**config.mk**
```make
export PLATFORM = asap7
export DESIGN_NAME = odd_even_err_counter
export DESIGN_NICKNAME = d
export VERILOG_FILES = /design/src/rtl/odd_even_err_counter.sv
export SDC_FILE = /design/constraint.sdc
export NUM_CORES = 1
export LEC_CHECK = 0
export ABC_AREA = 1
export CAP_MARGIN = 25
export CORE_AREA = 3 3 7.1 7.3
export CORNER = TC
export DETAILED_ROUTE_END_ITERATION = 8
export DIE_AREA = 0 0 10.1 10.3
export DONT_BUFFER_PORTS = 1
export PLACE_DENSITY = 0.5
export SLEW_MARGIN = 0
export SYNTH_ARGS = -nofsm -noshare
export SYNTH_HDL_FRONTEND = slang
export SYNTH_SLANG_ARGS = --single-unit
```
**constraint.sdc**
```tcl
# times in ps, capacitances in fF
create_clock -name clk -period 580 [get_ports clk]
set_input_delay 29 -clock clk [delete_from_list [all_inputs] [get_ports clk]]
set_output_delay 29 -clock clk [all_outputs]
set_load 2 [all_outputs]
```
**src/rtl/odd_even_err_counter.sv**
```systemverilog
// Saturating error counter with synchronous clear.
module odd_even_err_counter #(
    parameter int CW = 5
) (
    input  logic          clk,
    input  logic          rst_n,
    input  logic          clr,
    input  logic          inc,
    output logic [CW-1:0] count
);

    // Clear wins over increment; the count sticks at all-ones instead of wrapping.
    always_ff @(posedge clk or negedge rst_n) begin
        if (!rst_n) begin
            count <= '0;
        end else if (clr) begin
            count <= '0;
        end else if (inc && (count != {CW{1'b1}})) begin
            count <= count + CW'(1);
        end
    end

endmodule

```
==> Word-level counts from Yosys, hierarchy flattened <==
Cells that the tools add are included.
Widths: inputs -> output; s select.
{ "word_totals": {"in_bits": 4, "register_bits": 5, "out_inout_bits": 5} }
{ "classes": {"mux": 2, "n_reduce_logical": 2, "eq_ne": 1, "addsub": 1} }
{ "op_table": {"columns": ["op", "n"], "rows": [
  ["$mux 5", 2],
  ["$add 5x1->5 const B", 1],
  ["$ne 5x5->1 const B", 1],
  ["$reduce_bool 2->1", 1],
  ["$logic_and 1x1->1", 1]
]} }

==> Depth between registers and ports, before layout <==
Gate-level depths: netlist (run 1).
{ "logic_depth": {"word_depth": 4, "ltp_mapped": 6} }

==> Worst setup path before layout (run 1) <==
No wires, ideal clock.
{ "synth_timing": {"path_kind": "reg2reg", "from": "register count[0]", "to": "register count[1]", "path_slack_ps": 374.1, "n_path_buf": 0, "required_ps": 556.0, "stages_incl_launch_ff": 7, "t_arrival_ps": 181.9, "setup_time_ps": 24.0, "cell_sequence": "DFFASRHQNx1 -> NOR2x2 -> NAND2x2 -> OAI21x1 -> NAND2x2 -> NAND2x1 -> NAND2x1"} }
{ "synth_between": {"elab_chain_len": 3} }
{ "synth_lines": {"columns": ["item", "line_no", "source"], "rows": [
  ["start: declaration", "9", "output logic [CW-1:0] count"],
  ["start signal: assignment", "19", "count <= count + CW'(1);"],
  ["$add 5x1->5 / $ne 5x5->1 (equally long branches)", "19, 18", null],
  ["$mux 5 / $logic_and 1x1->1 (equally long branches)", "18", "end else if (inc && (count != {CW{1'b1}})) begin"],
  ["$mux 5 / $reduce_bool 2->1 (equally long branches)", null, null]
]} }
Several ways; a longest one is shown, not always the timed one. The select of a mux whose other input is x is not followed.
A chain may end at the register's enable or synchronous reset.

==> Worst setup path after layout (run 1) <==
{ "layout_timing": {"from": "register count[0]", "to": "register count[3]"} }
Same word-level chain as after synthesis.

==> results.yml, run 1 <==
final_layout:
  antenna_cells: 0
  final_cell_area_um2: 6.60
  final_core_util_pct: 40.3
  largest_register_ffs: 5
  synthToLayoutAreaGrowth_pct: 30.9
  largest-register: "count"
  top_regs: "count (5)"
  fin_nets: 53
  drive_gt1_share_pct: 27.1
placement:
  dp_slack_ps: 361
  dp_hpwl_um: 89.5
  post_dp_cell_area_um2: 6.09
  portBuffers: 0
  globalplace.congestion: 0.432
pwr:
  peakVddDrop_v: 0.000669
  swShare_pct: 35.4
  p_int_uw: 15.8
  seqPwrFrac_pct: 31.9
  p_switching_uw: 8.66
  p_clk_share_pct: 47.0
  comb_power_share_pct: 21.1
  leakage_nw: 3.83
  powerDensity_mw_per_mm2: 3700
floorplan:
  core-area_um2: 16.4
  die_w_um: 10.1
  io_pins: 9
  initial_core_util_pct: 30.8
  die_h_um: 10.3
  rows: 15
  die_area_um2: 104
critical_path:
  cp_slowest_cell: "DFFASRHQNx1"
  worstSetupEndpointType: "flip-flop"
  arrival_ps: 234
  reg2regPathDepth: 6
  critPathMaxStageDelay_ps: 66
  r2r_end: "count[3]$_DFFE_PN0P_"
  crit_chain: "NOR2x2 > NAND2x2 > OAI21x1 > NAND2x2 > NAND2x1 > NAND2x1"
  r2r_start: "count[0]$_DFFE_PN0P_"
  r2r_slack_ps: 364
  start_kind: "flip-flop"
  critPathMaxFanout: 5
  worstSetupPathType: "reg2reg"
  cp.required_ps: 598
global_routing:
  grt_pass1_wl_um: 169
  grt_pass1_vias: 342
  grt_max_degree: 6
  grt-ovfl-total: 0
  grt_usage_pct: 1.42
synthesis:
  ys_seq_elements: 5
  ys_warn_count: 1
  synthCells: 37
  syn_area_per_cell_um2: 0.136
  yosys.cell_types.count: 16
  syn_area_um2: 5.05
  seq_area_frac_synth_pct: 37.6
run:
  max-cap-violations: 0
clock_network:
  clk_pin_slew_worst_paths_ps: 13
  cts_tree: "done"
  ctsHtreeMaxLevel: 1
  clk_path_buf_depth: 2
  cts_made_buffers: 3
  cts_sinks: 5
  worst_skew_pair.late_latency_ps: 37
  cts_resized: 0
  clock-root-buffer: "BUFx2"
drt:
  wl_m2_um: 39
  wl_per_cell_um: 1.31
  highest_layer: "M5"
  vias: 320
  m3WireLength_um: 45
  drtAntennaViolNets: 0
  vias_per_cell: 4.10
  drtPass1Iterations: 2
  first_iter_violations: 4
  drc_errors: 0
  m4_length_um: 6
  wl_um: 102
sta:
  skew_ps: 1.65
  rsz0062_at_grt: "false"
  finalHoldViolations: 0
  period_needed_ps: 216
  tightest_slew_ps: 82.4
  slew_headroom_pct: 74.2
  setup_tns_ps: 0
  drv_slew: 0
  finalWorstSetupSlack_ps: 364
  setup_viol: 0
  fmax_mhz: 4630
  timing.final.crit_share_pct: 37.2
status:
  outcome: "finished clean"
min_path:
  hp-class: "in2async"
==> cell usage after synthesis, drive strengths merged <==
cell type | number | area (um^2)
DFFASRHQN | 5 | 1.90
OAI21 | 1 | 0.117
NAND3 | 3 | 0.481
XOR2 | 2 | 0.335
TIEHI | 1 | 0.0437
OA21 | 1 | 0.102
NOR3 | 1 | 0.160
NOR2 | 5 | 0.496
AO21 | 1 | 0.0875
NAND2 | 8 | 0.816
AOI21 | 1 | 0.117
INV | 7 | 0.306
AND2 | 1 | 0.0875
==> layout by cell type (no fill, tap or decap) <==
cell type,netlist,routed
AND2x2,1,1
OAI21x1,1,1
NAND2x1,6,6
NAND3x1,3,3
INVx1,7,7
BUFx2,0,7
NOR2x1,4,4
NAND2x2,2,2
AOI21x1,1,1
OA21x2,1,1
XOR2x1,1,1
DFFASRHQNx1,5,5
NOR2x2,1,1
XOR2x2,1,1
AO21x1,1,1
TIEHIx1,1,5
NOR3x1,1,1
==> through the flow <==
stage               cells  hold WS, ps  total power [mW]
global placement       71         8.03            0.0126
finish                 78        0.338            0.0244
global route           78         1.84            0.0251
CTS                    78        0.866            0.0245
floorplan              41         7.84            0.0122
detailed placement     71         8.03            0.0126
==> cell type report <==
class | instances | area, um^2
tie | 5 | 0.219
sequential | 5 | 1.90
timing repair buffer | 3 | 0.219
clock buffer | 4 | 0.292
fill | 99 | 9.80
inverter | 7 | 0.306
multi-input combinational | 24 | 2.80
tap | 30 | 0.875
==> timing repair <==
item	CTS	global route
endpoints found under the setup margin	0	0
endpoints found under the hold margin	6	0
hold buffers	3	0
setup buffers	0	0
==> power groups by stage <==
| stage | combinational (mW) | sequential, mW | clock [mW] |
|---|---|---|---|
| 2_1_floorplan | 0.00427 | 0.00789 | 0 |
| 3_3_place_gp | 0.00466 | 0.00791 | 0 |
| 3_5_place_dp | 0.00471 | 0.00794 | 0 |
| 4_1_cts | 0.00527 | 0.00780 | 0.0114 |
| 5_1_grt | 0.00549 | 0.00787 | 0.0118 |
| 6_report | 0.00515 | 0.00780 | 0.0115 |
==> critical path, delay by kind of cell (launching register included) <==
| kind | cells | cell delay [ps] |
|---|---|---|
| flip-flops | 1 | 66 |
| AO/OA/AOI/OAI | 1 | 33 |
| AND/OR/NAND/NOR | 5 | 97 |
==> worst max-delay path by stage <==
stage | startpoint | to | slack (ps) | cells after the start
2_1_floorplan | count[0]$_DFFE_PN0P_ | count[1]$_DFFE_PN0P_ | 374 | 6
3_3_place_gp | count[0]$_DFFE_PN0P_ | count[1]$_DFFE_PN0P_ | 362 | 6
3_5_place_dp | count[0]$_DFFE_PN0P_ | count[1]$_DFFE_PN0P_ | 361 | 6
4_1_cts | count[0]$_DFFE_PN0P_ | count[2]$_DFFE_PN0P_ | 363 | 6
5_1_grt | count[0]$_DFFE_PN0P_ | count[3]$_DFFE_PN0P_ | 352 | 6
6_report | count[0]$_DFFE_PN0P_ | count[3]$_DFFE_PN0P_ | 364 | 6
==> logic make-up after synthesis <==
kind of cell	after synthesis	share of synthesized area [%]
compound gates	4	8.38
xor+xnor	2	6.65
buf+inv	7	6.07
flops	5	37.6
other cells	1	0.867
simple gates	18	40.5
==> metal layers <==
| metal | GRT usage, % | vias up |
|---|---|---|
| M2 | 2.62 | 173 |
| M6 | 0 | 0 |
| M1 | - | 125 |
| M4 | 0.511 | 8 |
| M7 | 0 | - |
| M5 | 1.67 | 0 |
| M3 | 2.27 | 14 |
(Power assumes the default switching activity.)
==> inputs of run 2 (changes only) <==
--- a/config.mk
+++ b/config.mk
@@ -12,7 +12,7 @@
 export DETAILED_ROUTE_END_ITERATION = 8
 export DIE_AREA = 0 0 10.1 10.3
 export DONT_BUFFER_PORTS = 1
-export PLACE_DENSITY = 0.5
+export PLACE_DENSITY = 0.51
 export SLEW_MARGIN = 0
 export SYNTH_ARGS = -nofsm -noshare
 export SYNTH_HDL_FRONTEND = slang
==> constraint.sdc (replaced) <==
# times in ps, capacitances in fF
create_clock -name clk -period 190 [get_ports clk]
set_input_delay 9.5 -clock clk [delete_from_list [all_inputs] [get_ports clk]]
set_output_delay 9.5 -clock clk [all_outputs]
set_load 2 [all_outputs]
==> results.yml, run 2 (same netlist as run 1, synthesis figures left out) <==
status:
  outcome: "finished, violations left"
  failed_checks: "setup timing"
global_routing:
  grt_max_degree: 6
  grt-ovfl-total: 0
  grt_pass1_wl_um: 177
  grt_pass1_vias: 390
  grt_usage_pct: 1.48
floorplan:
  rows: 15
  die_w_um: 10.1
  die_h_um: 10.3
  die_area_um2: 104
  core-area_um2: 16.4
  io_pins: 9
  initial_core_util_pct: 30.8
critical_path:
  critPathMaxFanout: 5
  critPathMaxStageDelay_ps: 66
  cp_slowest_cell: "DFFASRHQNx1"
  cp.required_ps: 207
  path_buf_inv: 0
  crit_chain: "NOR2x2 > NAND2x2 > OAI21x1 > NAND2x2 > NAND2x1 > NAND2x1"
  worstSetupEndpointType: "flip-flop"
  worstSetupPathType: "reg2reg"
  start_kind: "flip-flop"
  arrival_ps: 222
  cp_top_family: "simple AND/OR/NAND/NOR gates"
  r2r_slack_ps: -15
drt:
  wl_m2_um: 35
  m3WireLength_um: 54
  highest_layer: "M5"
  drc_errors: 0
  vias_per_cell: 4.24
  drtPass1Iterations: 1
  wl_um: 108
  m4_length_um: 10
  first_iter_violations: 0
  wl_per_cell_um: 1.19
  drtAntennaViolNets: 0
  vias: 386
final_layout:
  fin_nets: 66
  final_common_cell: "BUFx2"
  antenna_cells: 0
  synthToLayoutAreaGrowth_pct: 52.3
  largest-register: "count"
  final_cell_area_um2: 7.68
  drive_gt1_share_pct: 44.3
  top_regs: "count (5)"
  largest_register_ffs: 5
  n_fill_cell: 85
  layout_common_cells: "13 x BUFx2, 7 x BUFx3, 6 x INVx1, 6 x NAND2x1"
pwr:
  peakVddDrop_v: 0.00226
  powerDensity_mw_per_mm2: 10400
  leakage_nw: 5.59
sta:
  tightest_slew_ps: 78.1
  setup_viol: 4
  finalHoldViolations: 0
  drv_slew: 0
  skew_ps: 1.41
  slew_headroom_pct: 75.6
  timing.final.crit_share_pct: 108
  rsz0062_at_grt: "true"
  fmax_mhz: 4880
  finalWorstSetupSlack_ps: -14.9
  period_needed_ps: 205
clock_network:
  clock-root-buffer: "BUFx2"
  clk_pin_slew_worst_paths_ps: 12
  cts_tree: "done"
  cts_sinks: 5
  clk_path_buf_depth: 2
  worst_skew_pair.late_latency_ps: 36
  cts_made_buffers: 3
  ctsHtreeMaxLevel: 1
placement:
  globalplace.congestion: 0.437
  portBuffers: 0
  dp_hpwl_um: 90.4
  dp_slack_ps: -20.7
  post_dp_cell_area_um2: 6.62
run:
  max-cap-violations: 0
min_path:
  hp-class: "in2reg"
-- run 2: cell types whose count changed in the layout (fill, tap and decap cells not counted), sizes merged --
| cell | delta |
|---|---|
| BUF | +13 |
-- run 2: power breakdown --
part           internal (mW)  switching [mW]  leakage (nW)
Sequential            0.0218         0.00191         0.740
Clock                 0.0210          0.0129         0.273
Combinational        0.00987          0.0122          4.58
Total                 0.0527          0.0270          5.59
-- run 2: what timing repair did --
item	4_1_cts	5_1_grt
resized for setup	1	1
pin swaps	6	3
hold endpoints to repair	9	1
setup buffers	1	0
hold buffers	7	2
endpoints found under the setup margin	4	5
-- run 2: metal layers --
layer / track usage, % / up-vias
M1: - / 152
M2: 2.55 / 206
M3: 2.72 / 19
M4: 0.432 / 9
M5: 1.60 / 0
M6: 0 / 0
M7: 0 / -
-- run 2: worst register-to-register path: cells and delay by family (launching register included) --
| family | cells | stage delay (ps) |
|---|---|---|
| DFF | 1 | 66 |
| AOI/OAI and AO/OA | 1 | 31 |
| and+or+nand+nor | 5 | 89 |
-- run 2: path summary, 6_finish.rpt --
| kind | start | end | depth (start not counted) |
|---|---|---|---|
| worst min-delay path | clr | count[0]$_DFFE_PN0P_ | 3 |
| min in group asynchronous | rst_n | count[4]$_DFFE_PN0P_ | 4 |
| worst min register to register | count[4]$_DFFE_PN0P_ | count[3]$_DFFE_PN0P_ | 3 |
| max in group asynchronous | rst_n | count[1]$_DFFE_PN0P_ | 4 |
| worst max-delay path | count[1]$_DFFE_PN0P_ | count[3]$_DFFE_PN0P_ | 6 |
| worst max register to register | count[1]$_DFFE_PN0P_ | count[3]$_DFFE_PN0P_ | 6 |
-- run 2: layout make-up --
cell class / count / area, um^2 / area share [%]
Multi-Input combinational cell: 24 / 2.80 / 36.4
Sequential cell: 5 / 1.90 / 24.7
Timing Repair Buffer: 16 / 1.27 / 16.5
Tap cell: 30 / 0.875 / 11.4
Inverter: 7 / 0.335 / 4.36
Clock buffer: 4 / 0.292 / 3.80
Tie cell: 5 / 0.219 / 2.85
-- run 2: stage by stage --
stage	hold slack [ps]	utilization [%]	setup TNS [ps]	cells	power, mW
5_1_grt	5.12	46.8	-84.7	91	0.0836
2_1_floorplan	-11.7	-	-60.9	41	0.0372
4_1_cts	0.620	45.9	-67.9	89	0.0797
3_3_place_gp	-11.5	40.4	-64.1	77	0.0422
6_report	4.71	46.8	-55.2	91	0.0797
3_5_place_dp	-11.5	40.4	-77.9	77	0.0423
==> inputs of run 3 (changes only) <==
--- a/config.mk
+++ b/config.mk
@@ -12,7 +12,7 @@
 export DETAILED_ROUTE_END_ITERATION = 8
 export DIE_AREA = 0 0 10.1 10.3
 export DONT_BUFFER_PORTS = 1
-export PLACE_DENSITY = 0.51
+export PLACE_DENSITY = 0.5
 export SLEW_MARGIN = 0
 export SYNTH_ARGS = -nofsm -noshare
 export SYNTH_HDL_FRONTEND = slang
==> constraint.sdc (replaced) <==
# times in ps, capacitances in fF
create_clock -name clk -period 180 [get_ports clk]
set_input_delay 9 -clock clk [delete_from_list [all_inputs] [get_ports clk]]
set_output_delay 9 -clock clk [all_outputs]
set_load 2 [all_outputs]
==> results.yml, run 3 (same netlist as run 1, synthesis figures left out) <==
status:
  outcome: "finished, violations left"
  failed_checks: "hold timing, setup timing"
drt:
  drtPass1Iterations: 1
  wl_um: 106
  vias: 374
  first_iter_violations: 0
  m4_length_um: 12
  drtAntennaViolNets: 0
  m3WireLength_um: 52
  wl_m2_um: 33
  drc_errors: 0
  wl_per_cell_um: 1.16
  vias_per_cell: 4.11
critical_path:
  cp_top_family: "flip-flops"
  worstSetupEndpointType: "flip-flop"
  cp_slowest_cell: "DFFASRHQNx1"
  critical_path.startpoint: "count[0]$_DFFE_PN0P_"
  critPathMaxFanout: 4
  arrival_ps: 224
  path_buf_inv: 1
  start_kind: "flip-flop"
  r2r_start: "count[0]$_DFFE_PN0P_"
  crit_chain: "NOR2x2 > NAND2x2 > OAI21x1 > BUFx6f > NAND3x1 > NAND2x1"
  worstSetupPathType: "reg2reg"
  cp.required_ps: 198
  critPathMaxStageDelay_ps: 70
placement:
  dp_slack_ps: -32.6
  globalplace.congestion: 0.430
  dpl.cell_count: 78
  portBuffers: 0
  dp_hpwl_um: 92.5
final_layout:
  drive_gt1_share_pct: 44.3
  multi_input_area_um2: 2.80
  synthToLayoutAreaGrowth_pct: 54.0
  n_fill_cell: 94
  seq_area_um2: 1.90
  final_core_util_pct: 47.4
  layoutNonFillerInstCount: 91
  largest_register_ffs: 5
  fin_nets: 66
  layout_common_cells: "11 x BUFx2, 8 x BUFx3, 6 x INVx1, 6 x NAND2x1"
  top_regs: "count (5)"
  antenna_cells: 0
  largest-register: "count"
  final_common_cell: "BUFx2"
sta:
  drv_slew: 0
  rsz0062_at_grt: "true"
  fmax_mhz: 4850
  slew_headroom_pct: 79.5
  setup_viol: 5
  skew_ps: 1.87
  timing.final.crit_share_pct: 115
  period_needed_ps: 206
  finalHoldViolations: 2
  finalWorstSetupSlack_ps: -26.3
  tightest_slew_ps: 65.5
  fin_hold_ws_ps: -0.235
clock_network:
  cts_made_buffers: 3
  clock-root-buffer: "BUFx2"
  ctsHtreeMaxLevel: 1
  cts_tree: "done"
  cts_sinks: 5
  clk_pin_slew_worst_paths_ps: 11
  worst_skew_pair.late_latency_ps: 36
  clk_path_buf_depth: 2
floorplan:
  die_h_um: 10.3
  die_area_um2: 104
  core-area_um2: 16.4
  die_w_um: 10.1
  io_pins: 9
  initial_core_util_pct: 30.8
  rows: 15
global_routing:
  grt_usage_pct: 1.40
  grt-ovfl-total: 0
  grt_pass1_wl_um: 178
  grt_max_degree: 6
  grt_pass1_vias: 374
min_path:
  min-delay-start: "inc"
  hp-class: "in2reg"
pwr:
  peakVddDrop_v: 0.00251
  powerDensity_mw_per_mm2: 10800
  leakage_nw: 5.85
run:
  max-cap-violations: 0
## run 3: changes by cell type in the layout (fill, tap and decap cells not counted)
cell	previous run	this run
BUFx3	7	8
BUFx6f	0	1
BUFx2	13	11
## run 3: power breakdown
group | internal [mW] | switching [mW]
clock | 0.0222 | 0.0131
combinational | 0.0108 | 0.0126
sequential | 0.0230 | 0.00208
## run 3: worst min-delay path, cell delays in order
cell	delay, ps
OAI21x1	12
XOR2x1	14
NOR2x1	11
## run 3: final cells by class
cell class / count / area share (%)
sequential: 5 / 24.4
inverter: 7 / 4.32
multi-input combinational: 24 / 36.0
clock buffer: 4 / 3.75
tie: 5 / 2.81
tap: 30 / 11.3
timing repair buffer: 16 / 17.4
## run 3: worst paths after layout
| check | end | depth (start not counted) | slack, ps |
|---|---|---|---|
| worst min-delay path | count[0]$_DFFE_PN0P_ | 3 | -0.2 |
| worst max-delay path | count[3]$_DFFE_PN0P_ | 6 | -26 |
| worst max register to register | count[3]$_DFFE_PN0P_ | 6 | -26 |
| worst min register to register | count[0]$_DFFE_PN0P_ | 3 | 95 |
| max in group asynchronous | count[4]$_DFFE_PN0P_ | 4 | 151 |
| min in group asynchronous | count[2]$_DFFE_PN0P_ | 4 | 12 |
## run 3: timing repair
action                                  4_1_cts  5_1_grt
endpoints found under the setup margin        4        5
setup buffers                                 0        2
gates cloned                                  0        0
hold endpoints to repair                      9        0
hold buffers                                  7        0
pin swaps                                     0        6
gates resized for setup                       0        2
## run 3: layer usage
metal  vias to the layer above  track usage, %  share of wire (%)
M7                           -               0                  0
M6                           0               0                  0
M5                           0            1.37                6.6
M4                          11           0.432                 11
M3                          20            2.67                 49
M2                         191            2.42                 31
M1                         152               -                  -
## run 3: metrics by stage
| stage | area (um^2) | TNS (ps) | power, mW | hold slack, ps |
|---|---|---|---|---|
| after floorplan | 5.22 | -101 | 0.0392 | -12.2 |
| after global placement | 6.71 | -112 | 0.0446 | -12.0 |
| after detailed placement | 6.71 | -125 | 0.0448 | -11.9 |
| after CTS | 7.51 | -116 | 0.0837 | 1.06 |
| after global routing | 7.77 | -130 | 0.0875 | 1.17 |
| final | 7.77 | -93.6 | 0.0838 | -0.235 |
